==> src/rtl/cpu_pkg.sv <==
// Shared CPU definitions: MemOp encodings, LSU state encoding and store-lane helpers.
// Used by the decoder, the datapath and the load/store unit.
package cpu_pkg;

  localparam logic [2:0] MOP_B  = 3'b000;
  localparam logic [2:0] MOP_H  = 3'b001;
  localparam logic [2:0] MOP_W  = 3'b010;
  localparam logic [2:0] MOP_BU = 3'b100;
  localparam logic [2:0] MOP_HU = 3'b101;

  typedef enum logic [2:0] {
    LSU_IDLE,
    LSU_WR,
    LSU_RD,
    LSU_RDW,
    LSU_RESP
  } lsu_state_e;

  // Access size comes from the low two MemOp bits; any code other than 00/01 is a word.
  function automatic logic mop_aligned(input logic [1:0] sz, input logic [1:0] off);
    case (sz)
      2'b00:   return 1'b1;
      2'b01:   return ~off[0];
      default: return off == 2'b00;
    endcase
  endfunction

  function automatic logic [3:0] mop_wmask(input logic [1:0] sz, input logic [1:0] off);
    case (sz)
      2'b00:   return 4'b0001 << off;
      2'b01:   return 4'b0011 << off;
      default: return 4'b1111;
    endcase
  endfunction

  function automatic logic [31:0] mop_wdata(input logic [1:0] sz, input logic [31:0] data);
    case (sz)
      2'b00:   return {4{data[7:0]}};
      2'b01:   return {2{data[15:0]}};
      default: return data;
    endcase
  endfunction

endpackage

==> src/rtl/lsu_extract.sv <==
// Load lane select and sign/zero extension of a 32-bit RAM word.
// Purely combinational so it can be shared with future fetch half-word logic.
module lsu_extract
  import cpu_pkg::*;
(
  input  logic [31:0] word,
  input  logic [1:0]  off,
  input  logic [2:0]  mem_op,
  output logic [31:0] result
);

  logic [31:0] shifted;
  logic [7:0]  byte_lane;
  logic [15:0] half_lane;
  logic        sext;

  always_comb begin
    shifted   = word >> {off, 3'b000};
    byte_lane = shifted[7:0];
    half_lane = off[1] ? word[31:16] : word[15:0];
    sext      = ~mem_op[2];
    case (mem_op[1:0])
      2'b00:   result = {{24{sext & byte_lane[7]}}, byte_lane};
      2'b01:   result = {{16{sext & half_lane[15]}}, half_lane};
      default: result = word;
    endcase
  end

endmodule

==> src/rtl/lsu.sv <==
// RV32I load/store unit: one data-memory access per request against a
// synchronous-read word RAM, with a busy/done handshake for pipeline stalls.
module lsu
  import cpu_pkg::*;
#(
  parameter int MEM_AW = 15
) (
  input  logic              clk,
  input  logic              rst,
  input  logic              req,
  input  logic              MemWr,
  input  logic [2:0]        MemOp,
  input  logic [31:0]       addr,
  input  logic [31:0]       wdata,
  output logic              busy,
  output logic              done,
  output logic [31:0]       rdata,
  output logic              misalign,
  output logic [MEM_AW-1:0] mem_addr,
  output logic              mem_re,
  output logic              mem_we,
  output logic [3:0]        mem_wmask,
  output logic [31:0]       mem_wdata,
  input  logic [31:0]       mem_rdata
);

  lsu_state_e        state_q, state_d;
  logic [MEM_AW-1:0] addr_q, addr_d;
  logic [1:0]        off_q, off_d;
  logic [2:0]        op_q, op_d;
  logic [3:0]        wmask_q, wmask_d;
  logic [31:0]       wdata_q, wdata_d;
  logic [31:0]       rdata_q, rdata_d;
  logic              misalign_q, misalign_d;
  logic [31:0]       load_val;

  // High address bits alias onto the RAM; they are intentionally dropped.
  logic unused_addr_bits;
  assign unused_addr_bits = ^addr[31:MEM_AW+2];

  lsu_extract u_extract (
    .word   (mem_rdata),
    .off    (off_q),
    .mem_op (op_q),
    .result (load_val)
  );

  always_comb begin
    state_d    = state_q;
    addr_d     = addr_q;
    off_d      = off_q;
    op_d       = op_q;
    wmask_d    = wmask_q;
    wdata_d    = wdata_q;
    rdata_d    = rdata_q;
    misalign_d = misalign_q;
    case (state_q)
      LSU_IDLE: begin
        if (req) begin
          addr_d  = addr[MEM_AW+1:2];
          off_d   = addr[1:0];
          op_d    = MemOp;
          wmask_d = mop_wmask(MemOp[1:0], addr[1:0]);
          wdata_d = mop_wdata(MemOp[1:0], wdata);
          if (!mop_aligned(MemOp[1:0], addr[1:0])) begin
            state_d    = LSU_RESP;
            rdata_d    = '0;
            misalign_d = 1'b1;
          end else if (MemWr) begin
            state_d = LSU_WR;
          end else begin
            state_d = LSU_RD;
          end
        end
      end
      LSU_WR: begin
        state_d    = LSU_RESP;
        rdata_d    = '0;
        misalign_d = 1'b0;
      end
      LSU_RD:  state_d = LSU_RDW;
      LSU_RDW: begin
        state_d    = LSU_RESP;
        rdata_d    = load_val;
        misalign_d = 1'b0;
      end
      LSU_RESP: state_d = LSU_IDLE;
      default:  state_d = LSU_IDLE;
    endcase
  end

  always_ff @(posedge clk or posedge rst) begin
    if (rst) begin
      state_q    <= LSU_IDLE;
      addr_q     <= '0;
      off_q      <= '0;
      op_q       <= '0;
      wmask_q    <= '0;
      wdata_q    <= '0;
      rdata_q    <= '0;
      misalign_q <= 1'b0;
    end else begin
      state_q    <= state_d;
      addr_q     <= addr_d;
      off_q      <= off_d;
      op_q       <= op_d;
      wmask_q    <= wmask_d;
      wdata_q    <= wdata_d;
      rdata_q    <= rdata_d;
      misalign_q <= misalign_d;
    end
  end

  // Every output is a register or a decode of the state register.
  assign busy      = (state_q != LSU_IDLE);
  assign done      = (state_q == LSU_RESP);
  assign mem_we    = (state_q == LSU_WR);
  assign mem_re    = (state_q == LSU_RD);
  assign mem_wmask = mem_we ? wmask_q : 4'b0000;
  assign mem_addr  = addr_q;
  assign mem_wdata = wdata_q;
  assign rdata     = rdata_q;
  assign misalign  = misalign_q;

endmodule

==> config.mk <==
export PLATFORM = asap7
export DESIGN_NAME = lsu
export DESIGN_NICKNAME = d
export VERILOG_FILES = /design/src/rtl/cpu_pkg.sv /design/src/rtl/lsu_extract.sv /design/src/rtl/lsu.sv
export SDC_FILE = /design/constraint.sdc
export NUM_CORES = 1
export LEC_CHECK = 0
export BUFFER_PORTS_ARGS = -buffer_cell BUFx2_ASAP7_75t_R
export CORE_MARGIN = 2
export CORE_UTILIZATION = 40
export CORNER = BC
export CTS_CLUSTER_DIAMETER = 10
export DETAILED_ROUTE_END_ITERATION = 10
export PLACE_DENSITY = 0.66
export REMOVE_ABC_BUFFERS = 1
export SYNTH_ARGS = -nofsm -noshare
export SYNTH_HDL_FRONTEND = slang
export SYNTH_SLANG_ARGS = --single-unit
==> constraint.sdc <==
# times in ps, capacitances in fF
create_clock -name clk -period 260 [get_ports clk]
set_clock_uncertainty 5 [all_clocks]
set_input_delay 26 -clock clk [delete_from_list [all_inputs] [get_ports clk]]
set_output_delay 26 -clock clk [all_outputs]
set_load 10 [all_outputs]
; ---- Yosys cells after proc, flatten, opt, wreduce, memory -nomap -nowiden
; Cells that the tools add are included.
[word_totals]
register_bits = 92
latch_bits = 0
ram_bits = 0
mem_bits_ro = 0
inputBits = 103
output_inout_bits = 88
n_memories = 0
[classes]
add_sub_neg = 0
mul = 0
n_div = 0
order_cmp = 0
n_eq_ne = 8
shift = 3
n_mux = 18
bitwise_logic = 4
reduce_logical = 11
[ops]
columns = cell, n
row1 = $pmux W32 S2, 2
row2 = $pmux W32 S3, 1
row3 = $mux W32, 2
row4 = $shr A32 B5 Y8, 1
row5 = $mux W16, 1
row6 = $pmux W3 S3, 1
row7 = $pmux W4 S2, 1
row8 = $eq A3 B2 Y1 const B, 2
row9 = $logic_not A2 Y1, 3
row10 = $mux W3, 2
row11 = $reduce_and A3 Y1, 2
row12 = $reduce_bool A3 Y1, 2
row13 = $eq A2 B1 Y1 const B, 2
row14 = $mux W1, 4
row15 = $mux W4, 1
row16 = $ne A2 B2 Y1 const B, 2
row17 = $pmux W1 S2, 2
row18 = $shl A1 B2 Y4 const A, 1
row19 = $shl A2 B2 Y4 const A, 1
row20 = $eq A3 B1 Y1 const B, 1
row21 = $eq A3 B3 Y1 const B, 1
row22 = $logic_not A3 Y1, 1
row23 = $and A1 B1 Y1, 2
row24 = $mux W2, 1
row25 = other kinds (4), 5

; ---- Longest topological paths before layout
; Gate-level depths: netlist (run 1).
[logic_depth]
depth_word = 7
depth_mapped = 8
mapped_depth_nobuf = 5

; ---- By module
; Synthesis (run 1) repeated with hierarchy kept, for this count alone.
[unflattened]
hier_cells = 543
hier_area_um2 = 73.921
[modules_own_cells]
columns = mod, n_inst, cells_per_inst, area_per_inst_um2
row1 = lsu, 1, 444, 63.715
row2 = lsu_extract, 1, 99, 10.206

; ---- Worst setup path after synthesis (run 1)
; Ideal clock, no wire load.
[synth_timing]
kind = reg-to-reg
startpoint = register state_q[0]
endpoint = register wdata_q[0], in the netlist mem_wdata[0]
setup_ps = 14.8
arrival_time_ps = 186.4
t_required_ps = 240.2
slack_ps = 53.8
stages_incl_launch_ff = 8
path_cell_list = DFFASRHQNx1 > NAND3x2 > INVx2 > AND2x2 > BUFx6f > BUFx2 > NAND2x1 > OA21x2
[synth_via]
elab_chain_cells = 2
[synth_lines]
columns = element, line
row1 = from (decl), lsu.sv:27  ; lsu_state_e state_q, state_d;
row2 = from (signal assigned), lsu.sv:103  ; state_q <= state_d;
row3 = $logic_not A3 Y1, lsu.sv:57  ; case (state_q)
row4 = $reduce_and A2 Y1 (no line), --
row5 = to (signal assigned), lsu.sv:108  ; wdata_q <= wdata_d;
row6 = to (decl), lsu.sv:32  ; logic [31:0] wdata_q, wdata_d;
; Every way passes these cells.
; A chain may end at the register's enable or synchronous reset.

; ---- Worst setup path in the final report (run 1)
[layout_timing]
startpoint = register state_q[2]
endpoint = output port mem_wmask[2]
[layout_via]
elab_chain_cells = 2
[layout_lines]
columns = element, line
row1 = $eq A3 B1 Y1, lsu.sv:117  ; assign mem_we = (state_q == LSU_WR);
row2 = $mux W4, lsu.sv:119  ; assign mem_wmask = mem_we ? wmask_q : 4'b0000;
row3 = to (decl), lsu.sv:22  ; output logic [3:0] mem_wmask,
; Every way passes these cells.

==> qor.yml, run 1 <==
die:
  die_h_um: 17.6
  die_w_um: 17.6
  rows: 49
  dieArea_sq_um: 309
  initial_core_util_pct: 41.4
  io_pins: 191
  design.core.area_sq_um: 179
final_layout:
  drive_above_1_share_pct: 45.3
  final_cell_area_sq_um: 98.8
  area_delta_synth_final_pct: 33.8
  final_common_cell: "BUFx2"
  final_cell_mix: "BUFx2, INVx1, DFFASRHQNx1, TIEHIx1, AO21x1"
  fin_nets: 968
  final_cells: 968
  final_core_util_pct: 55.3
  fillers: 945
  diodes: 0
placement:
  post-place-ws_ps: 42.8
  dpl-instance-area_sq_um: 92.0
  gp_congestion: 0.570
  portBuffers: 175
  dp_cells: 881
  dp.final_hpwl_um: 1520
clocking:
  clock_latency_ps: 49
  clockBufferDepth: 2
  numClockSinks: 92
  htree_levels: 3
  cts_tree: "done"
  cts_made_buffers: 9
  clk_pin_slew_ps: 21
  post-cts-setup-buffers: 0
  ctsResizeCount: 0
  clock-root-buffer: "BUFx4"
routing:
  finalWirelength_um: 2010
  num_vias: 6187
  drt_iter0_drc: 107
  dr.pass1.iters: 4
  routedWlPerCell_um: 2.08
  ant_nets: 0
  via_per_inst: 6.39
  drc_errors: 0
global_route:
  grt_max_degree: 34
  grt.overflow.total: 0
  globalRouteTotalUtil_pct: 7.78
  grt_pass1_vias: 5880
  grt_pass1_wl_um: 3080
yosys:
  netlist_area_sq_um: 73.9
  yosysSeqAreaShare_pct: 47.2
  ys_ff_latch: 92
  synth_cell_types: 24
  yosysWarnings: 1
  syn_area_per_cell_sq_um: 0.137
  synth_cells: 538
sta:
  period_needed_ps: 239
  relSlewSlack_pct: 68.2
  max_freq_ghz: 4.19
  setup_slack_ps: 21.4
  timing.setup.tns_ps: 0
  worstMarginPinSlew_ps: 102
  min_period_over_period_pct: 91.8
  slew_viol_final: 0
  setup_viol: 0
  finalHoldViolCount: 0
  rsz0062_at_grt: "no"
power_and_ir_drop:
  peakVddDrop_mv: 7.97
  leakage_nw: 48.8
  power.density_nw_per_um2: 33800
critical_path:
  startpoint_type: "flop"
  cp_max_fo: 6
  cp-startpoint: "state_q[2]"
  cp_data_arrival_time_ps: 208
  timing.rr.start: "state_q[2]"
  end_kind: "primary output"
  crit_required_ps: 229
  critPathKind: "reg2out"
job:
  maxCapViolations: 0
outcome:
  status: "finished clean"
hold_path:
  min_path_type: "in2async"
-- layout make-up --
| cell class | instances | area, sq um | share of cell area, % |
|---|---|---|---|
| tie cells | 92 | 4.02 | 4.07 |
| well taps | 98 | 2.86 | 2.89 |
| repair buffers | 262 | 19.6 | 19.8 |
| inverters | 102 | 4.51 | 4.56 |
| clock inverters | 5 | 0.423 | 0.428 |
| flip-flops and latches | 92 | 34.9 | 35.3 |
| clock buffers | 11 | 1.27 | 1.28 |
| multi-input cells | 306 | 31.3 | 31.7 |
-- routing by layer --
| metal | wire length (um) | share of wire, % | vias up | track usage, % |
|---|---|---|---|---|
| M6 | 0 | 0 | 0 | 0 |
| M5 | 93 | 4.6 | 0 | 2.56 |
| M1 | - | - | 2347 | - |
| M3 | 884 | 44 | 459 | 14.5 |
| M4 | 295 | 15 | 82 | 4.61 |
| M7 | 0 | 0 | - | 0 |
| M2 | 737 | 37 | 3299 | 16.7 |
-- Yosys cell counts --
cell,n,share of area (%)
INVx1,100,5.9
DFFASRHQNx1,92,47
AO21x1,51,6.0
OA21x2,49,6.8
NAND2x1,37,4.4
AO22x1,30,5.3
OR2x2,25,3.0
BUFx2,24,2.4
AOI21x1,21,3.3
OA211x2,20,3.2
AND2x2,17,2.0
AND3x1,17,2.0
AO221x1,16,3.2
OR3x1,10,1.2
BUFx3,8,0.95
NOR2x1,7,0.83
BUFx6f,4,0.79
AO32x1,3,0.47
INVx2,2,0.16
AO22x2,1,0.20
BUFx4f,1,0.16
NAND3x2,1,0.39
OAI21x1,1,0.16
TIEHIx1,1,0.059
-- logic make-up (layout without fill, tap and decap cells) --
logic type / Yosys count / after routing / share of synthesized area (%)
AO/OA/AOI/OAI: 192 / 192 / 28.6
buffers and inverters: 139 / 380 / 10.3
AND/OR/NAND/NOR: 114 / 114 / 13.8
other: 1 / 92 / 0.0592
flip-flops: 92 / 92 / 47.2
-- registers in the layout (all words and copies together) (netlist names) --
signal	count
mem_addr	15
mem_wdata	32
misalign	1
off_q	2
op_q	3
rdata	32
state_q	3
wmask_q	4
-- critical path, stage by stage (launching register included) --
cell         delay [ps]
DFFASRHQNx1          65
INVx1                17
OR3x1                36
NOR2x1               11
BUFx2                27
-- metrics by stage --
stage | hold WS (ps) | power, W
3_5_place_dp | 34.4 | 0.00302
5_1_grt | 0.178 | 0.00345
3_3_place_gp | 34.1 | 0.00300
2_1_floorplan | 25.9 | 0.00256
4_1_cts | 0.250 | 0.00336
6_report | 1.62 | 0.00334
-- power by group --
part / total (W) / internal (W) / switching (W) / leakage (nW)
combinational: 0.00207 / 0.000719 / 0.00135 / 37.0
clock: 0.000324 / 0.000130 / 0.000194 / 1.30
sequential: 0.000944 / 0.000818 / 0.000126 / 10.6
total: 0.00334 / 0.00167 / 0.00167 / 48.8
-- path summary, 6_finish.rpt --
path	endpoint	slack, ps	depth (start not counted)
setup / recovery	mem_wmask[2]	21	4
hold reg to reg	mem_wdata[31]	35	1
setup reg to reg	wmask_q[0]	31	7
hold / removal	rdata[6]	2	3
max in group asynchronous	rdata[31]	177	4
min in group clk	off_q[0]	3	3
-- repair_timing --
item	4_1_cts	5_1_grt
endpoints found under the hold margin	96	1
hold buffers	70	1
setup endpoints to repair	0	0
Note: power is estimated with default switching activity, not from simulation.
==> run 2, diff against run 1 <==
==> constraint.sdc (replaced) <==
# times in ps, capacitances in fF
create_clock -name clk -period 220 [get_ports clk]
set_clock_uncertainty 5 [all_clocks]
set_input_delay 22 -clock clk [delete_from_list [all_inputs] [get_ports clk]]
set_output_delay 22 -clock clk [all_outputs]
set_load 10 [all_outputs]
==> qor.yml, run 2 (synthesis gave the netlist of run 1 again) <==
global_route:
  grt.overflow.total: 0  # unchanged
  top_usage_layer: "M2"  # unchanged
  grt_pass1_vias: 5980  # was 5,880
  use_m4_pct: 4.25  # was 4.61%
  grt_util_m2_pct: 17.2  # was 16.7%
  globalRouteTotalUtil_pct: 7.91  # was 7.78%
  grt_pass1_wl_um: 3160  # was 3080 um
  grt_use_m3_pct: 15.0  # was 14.5%
  grt_max_degree: 43  # was 34
routing:
  drt_iter0_drc: 145  # was 107
  routedWlPerCell_um: 2.07  # was 2.08 um
  via_per_inst: 6.39  # about the same
  num_vias: 6382  # was 6,187
  drc_errors: 0  # unchanged
  ant_nets: 0  # unchanged
  dr.pass1.iters: 4  # unchanged
  finalWirelength_um: 2070  # was 2010 um
die:
  die_w_um: 17.6  # unchanged
  initial_core_util_pct: 41.4  # unchanged
  design.core.area_sq_um: 179  # unchanged
  rows: 49  # unchanged
  io_pins: 191  # unchanged
  die_h_um: 17.6  # unchanged
  dieArea_sq_um: 309  # unchanged
sta:
  relSlewSlack_pct: 70.7  # was 68.2%
  timing.setup.tns_ps: 0  # unchanged
  slew_viol_final: 0  # unchanged
  worstMarginPinSlew_ps: 93.9  # was 102 ps
  period_needed_ps: 217
  hold_slack_ps: 2.90  # was 1.62 ps
  setup_viol: 0  # unchanged
  min_period_over_period_pct: 98.5
  max_freq_ghz: 4.62
  rsz0062_at_grt: "no"  # unchanged
  finalHoldViolCount: 0  # unchanged
clocking:
  cts_made_buffers: 9  # unchanged
  clockBufferDepth: 2  # unchanged
  clock-root-buffer: "BUFx4"  # unchanged
  clk_pin_slew_ps: 22  # was 21 ps
  clock_latency_ps: 48  # was 49 ps
  htree_levels: 3  # unchanged
  numClockSinks: 92  # unchanged
  cts_tree: "done"  # unchanged
final_layout:
  diodes: 0  # unchanged
  area_delta_synth_final_pct: 37.7  # was 33.8%
  final_cell_area_sq_um: 102  # was 98.8 sq um
  final_cell_mix: "BUFx2, INVx1, DFFASRHQNx1, TIEHIx1, AO21x1"  # unchanged
  fin_nets: 999  # was 968
  final_common_cell: "BUFx2"  # unchanged
  drive_above_1_share_pct: 47.5  # was 45.3%
critical_path:
  cp_max_fo: 37  # was 6
  cp_data_arrival_time_ps: 246  # was 208 ps
  end_kind: "flop"  # was primary output
  crit_required_ps: 250  # was 229 ps
  critPathKind: "reg2reg"  # was reg2out
  startpoint_type: "flop"  # unchanged
power_and_ir_drop:
  peakVddDrop_mv: 8.20  # was 7.97 mV
  leakage_nw: 51.4  # was 48.8 nW
  power.density_nw_per_um2: 39400  # was 33,800 nW/um^2
placement:
  dpl-instance-area_sq_um: 92.4  # was 92.0 sq um
  gp_congestion: 0.567  # was 0.570
  dp.final_hpwl_um: 1500  # was 1520 um
  portBuffers: 175  # unchanged
hold_path:
  min_path_type: "in2reg"  # was in2async
job:
  maxCapViolations: 0  # unchanged
outcome:
  status: "finished clean"  # unchanged
## run 2: changes by cell type in the layout (fill, tap and decap cells not counted), sizes merged
cell	before	now
BUF	273	304
## run 2: area by class of cell
cell class / instances / area [sq um]
clock inverters: 5 / 0.437
clock buffers: 11 / 1.17
multi-input cells: 306 / 31.3
repair buffers: 293 / 22.5
inverters: 102 / 4.53
fillers: 942 / 76.9
flip-flops and latches: 92 / 34.9
well taps: 98 / 2.86
tie cells: 92 / 4.02
## run 2: power by group
part	total (W)	switching, W	internal, W
clock	0.000369	0.000230	0.000139
sequential	0.00111	0.000145	0.000967
combinational	0.00253	0.00162	0.000908
total	0.00401	0.00200	0.00201
## run 2: repair_timing
item,in CTS,in global routing
hold buffers,81,13
pin swaps,1,2
endpoints found under the hold margin,99,13
setup buffers,1,4
resized for setup,16,1
setup endpoints to repair,5,15
## run 2: critical path, stage by stage (launching register included)
cell,delay (ps)
DFFASRHQNx1,60
NAND3x2,21
INVx2,8
AND2x2,17
BUFx6f,17
OA211x2,46
AOI21x1,9
## run 2: layer usage
layer	routed length, um	part of all wire [%]	vias to the layer above
M4	292	14	80
M7	0	0	-
M5	91	4.4	0
M3	937	45	435
M2	749	36	3458
M6	0	0	0
M1	-	-	2409
## run 2: metrics by stage
step / utilization [%] / instances / power, W / setup WS [ps]
after global placement: 51.7 / 884 / 0.00356 / 15.2
after CTS: 56.2 / 982 / 0.00400 / 0.941
final: 57.0 / 999 / 0.00401 / 3.39
after global routing: 57.0 / 999 / 0.00414 / 4.38
after detailed placement: 51.7 / 884 / 0.00358 / 12.8
after floorplan: - / 592 / 0.00303 / -65.5
## run 2: worst paths after layout
kind,startpoint,endpoint,slack [ps],cells past startpoint
worst max-delay path,state_q[0],mem_wdata[29],3,6
worst max register to register,state_q[0],mem_wdata[29],3,6
max in group asynchronous,rst,misalign,133,5
worst min register to register,mem_wdata[27],mem_wdata[27],35,1
worst min-delay path,mem_rdata[16],rdata[16],3,4
min in group asynchronous,rst,rdata[22],5,4
==> run 3, diff against run 2 <==
--- a/config.mk
+++ b/config.mk
@@ -5,13 +5,14 @@
 export SDC_FILE = /design/constraint.sdc
 export NUM_CORES = 1
 export LEC_CHECK = 0
+export ABC_AREA = 1
 export BUFFER_PORTS_ARGS = -buffer_cell BUFx2_ASAP7_75t_R
 export CORE_MARGIN = 2
 export CORE_UTILIZATION = 40
 export CORNER = BC
 export CTS_CLUSTER_DIAMETER = 10
 export DETAILED_ROUTE_END_ITERATION = 10
-export PLACE_DENSITY = 0.66
+export PLACE_DENSITY = 0.65
 export REMOVE_ABC_BUFFERS = 1
 export SYNTH_ARGS = -nofsm -noshare
 export SYNTH_HDL_FRONTEND = slang
==> qor.yml, run 3 <==
die:
  design.core.area_sq_um: 199  # was 179 sq um
  io_pins: 191  # unchanged
  die_h_um: 18.3  # was 17.6 um
  initial_core_util_pct: 40.9  # was 41.4%
  rows: 52  # was 49
  die_w_um: 18.3  # was 17.6 um
  dieArea_sq_um: 334  # was 309 sq um
sta:
  timing.setup.tns_ps: 0  # unchanged
  slew_viol_final: 0  # unchanged
  max_freq_ghz: 4.71  # was 4.62 GHz
  relSlewSlack_pct: 73.9  # was 70.7%
  min_period_over_period_pct: 96.5  # was 98.5%
  setup_viol: 0  # unchanged
  setup_slack_ps: 7.69  # was 3.39 ps
  finalHoldViolCount: 0  # unchanged
  rsz0062_at_grt: "no"  # unchanged
  period_needed_ps: 212  # was 217 ps
  worstMarginPinSlew_ps: 83.6  # was 93.9 ps
critical_path:
  worstPathCellList: "INVx1 -> NOR2x1 -> AND3x1 -> BUFx2"  # was NAND3x2 -> INVx2 -> AND2x2 -> BUFx6f -> OA211x2 -> AOI21x1
  crit_required_ps: 193  # was 250 ps
  worstReg2RegEnd: "rdata[17]"  # was mem_wdata[29]
  startpoint_type: "flop"  # unchanged
  cp_data_arrival_time_ps: 185  # was 246 ps
  critPathKind: "reg2out"  # was reg2reg
  timing.rr.start: "op_q[1]"  # was state_q[0]
  reg2reg_setup_slack_ps: 14  # was 3 ps
  crit_buf_inv: 2  # unchanged
  cp_top_family: "flip-flops"  # unchanged
  cp_slowest_cell: "DFFASRHQNx1"  # unchanged
  worst-path-stages: 4  # was 6
  max_stage_delay_ps: 51  # was 60 ps
  cp_max_fo: 5  # was 37
  r2r_cells: 6  # unchanged
  end_kind: "primary output"  # was flop
hold_path:
  whs_path_depth: 5  # was 4
  hp-start: "wdata[11]"  # was mem_rdata[16]
  min_path_type: "in2reg"  # unchanged
  whs_endpoint: "mem_wdata[11]"  # was rdata[16]
yosys:
  synth_comb_area_leader: "compound AO/OA/AOI/OAI gates"  # unchanged
  synthXorXnorAreaFrac_pct: 0  # unchanged
  yosys.area_share.adder_pct: 0  # unchanged
  synthTopCellsByCount: "INVx1, DFFASRHQNx1, OAI21x1"  # was INVx1, DFFASRHQNx1, AO21x1
  synth_cells: 621  # was 538
  yosysWarnings: 1  # unchanged
  synth_top_area_share_pct: 42.7  # was 47.2%
  synth.most_common_cell: "INVx1"  # unchanged
  synth_compound_area_share_pct: 28.5  # was 28.6%
  synth_cell_types: 28  # was 24
  syn_area_per_cell_sq_um: 0.131  # was 0.137 sq um
  synthFlopType: "DFFASRHQNx1"  # unchanged
  netlist_area_sq_um: 81.6  # was 73.9 sq um
  synth-simple-area-share_pct: 17.1  # was 13.8%
  synthTopCellsByArea: "DFFASRHQNx1, OAI21x1, AO21x1, INVx1, AOI21x1"  # was DFFASRHQNx1, OA21x2, AO21x1, INVx1, AO22x1
  synthArstFlopShare_pct: 100  # unchanged
  yosysTopAreaCell: "DFFASRHQNx1"  # unchanged
  yosysSeqAreaShare_pct: 42.7  # was 47.2%
  ys_ff_latch: 92  # unchanged
routing:
  dr.pass1.iters: 2  # was 4
  drc_errors: 0  # unchanged
  via_per_inst: 6.22  # was 6.39
  drt_iter0_drc: 137  # was 145
  finalWirelength_um: 2220  # was 2070 um
  num_vias: 6883  # was 6,382
  ant_nets: 0  # unchanged
  routedWlPerCell_um: 2.00  # was 2.07 um
clocking:
  cts_tree: "done"  # unchanged
  clock_latency_ps: 50  # was 48 ps
  numClockSinks: 92  # unchanged
  clock-root-buffer: "BUFx4"  # unchanged
  clockBufferDepth: 2  # unchanged
  cts_made_buffers: 9  # unchanged
  clk_pin_slew_ps: 23  # was 22 ps
  htree_levels: 3  # unchanged
final_layout:
  final_common_cell: "BUFx2"  # unchanged
  area_delta_synth_final_pct: 35.6  # was 37.7%
  fillers: 1159  # was 942
  fin_nets: 1100  # was 999
  final_cell_mix: "BUFx2, INVx1, DFFASRHQNx1, TIEHIx1, OAI21x1"  # was BUFx2, INVx1, DFFASRHQNx1, TIEHIx1, AO21x1
  final_cell_area_sq_um: 111  # was 102 sq um
  diodes: 0  # unchanged
  drive_above_1_share_pct: 41.1  # was 47.5%
power_and_ir_drop:
  peakVddDrop_mv: 9.21  # was 8.20 mV
  leakage_nw: 54.8  # was 51.4 nW
  p_total_w: 0.00447  # was 0.00401 W
  pwr-share-seq_pct: 23.7  # was 27.7%
  p_int_w: 0.00202  # was 0.00201 W
  p_clk_share_pct: 8.7  # was 9.2%
  power_switching_w: 0.00245  # was 0.00200 W
  power_frac_comb_pct: 67.6  # was 63.1%
  switching_share_pct: 54.8  # was 49.8%
  power.density_nw_per_um2: 40400  # was 39,400 nW/um^2
placement:
  dpl-instance-area_sq_um: 100  # was 92.4 sq um
  post-place-ws_ps: 18.1  # was 12.8 ps
  gp_congestion: 0.578  # was 0.567
  dp.final_hpwl_um: 1650  # was 1500 um
  portBuffers: 175  # unchanged
outcome:
  status: "finished clean"  # unchanged
global_route:
  grt_pass1_wl_um: 3430  # was 3160 um
  globalRouteTotalUtil_pct: 7.92  # was 7.91%
  grt.overflow.total: 0  # unchanged
  grt_pass1_vias: 6298  # was 5,980
  grt_max_degree: 44  # was 43
job:
  maxCapViolations: 0  # unchanged
run 3: per-stage QoR:
step | instances | hold slack [ps] | util (%)
final | 1106 | 1.60 | 55.5
after floorplan | 672 | 19.9 | -
after CTS | 1101 | 0.0632 | 55.3
after global routing | 1106 | 0.144 | 55.5
after global placement | 978 | 33.0 | 50.4
after detailed placement | 978 | 33.3 | 50.4
run 3: cell type report:
cell class	count	area, sq um	area share [%]
Multi-Input combinational cell	364	37.3	33.7
Sequential cell	92	34.9	31.5
Timing Repair Buffer	314	23.8	21.5
Inverter	124	5.61	5.07
Tie cell	92	4.02	3.63
Tap cell	104	3.03	2.74
Clock buffer	10	1.15	1.04
Clock inverter	6	0.948	0.856
run 3: worst max path at each step:
stage                     from      endpoint
floorplan           state_q[1]       op_q[2]
global placement       op_q[1]     rdata[19]
detailed placement     op_q[1]     rdata[17]
CTS                 state_q[0]          busy
global route        state_q[2]  mem_wmask[3]
finish              state_q[2]  mem_wmask[3]
run 3: worst register-to-register path, stage delays in order (launching register included):
cell         delay (ps)
DFFASRHQNx1          58
INVx3                17
NOR2x1               17
OAI21x1              19
NAND3x2              41
AOI21x1              23
OAI21x1              11
run 3: cell families (layout without fill, tap and decap cells):
family / Yosys count / after routing
other: 1 / 92
flip-flops: 92 / 92
buffers and inverters: 164 / 454
AO/OA/AOI/OAI: 213 / 213
AND/OR/NAND/NOR: 151 / 151
run 3: per-layer routing:
layer	part of all wire, %	up-vias	routed length (um)	global-route usage [%]
M7	0	-	0	0
M6	0	0	0	0
M5	3.7	0	82	2.43
M4	16	83	344	4.68
M3	44	513	973	14.5
M2	37	3658	814	17.5
M1	-	2629	-	-
run 3: power by group through the flow:
stage,combinational (W),clock [W],sequential (W)
detailed placement,0.00298,0,0.00108
global route,0.00314,0.000413,0.00107
global placement,0.00297,0,0.00107
finish,0.00302,0.000391,0.00106
floorplan,0.00229,0,0.00113
CTS,0.00304,0.000396,0.00106
run 3: what timing repair did:
| action | in CTS | in global routing |
|---|---|---|
| endpoints found under the setup margin | 0 | 5 |
| endpoints found under the hold margin | 99 | 4 |
| gates resized for setup | 0 | 2 |
| hold buffers | 107 | 4 |
| setup buffers | 0 | 1 |
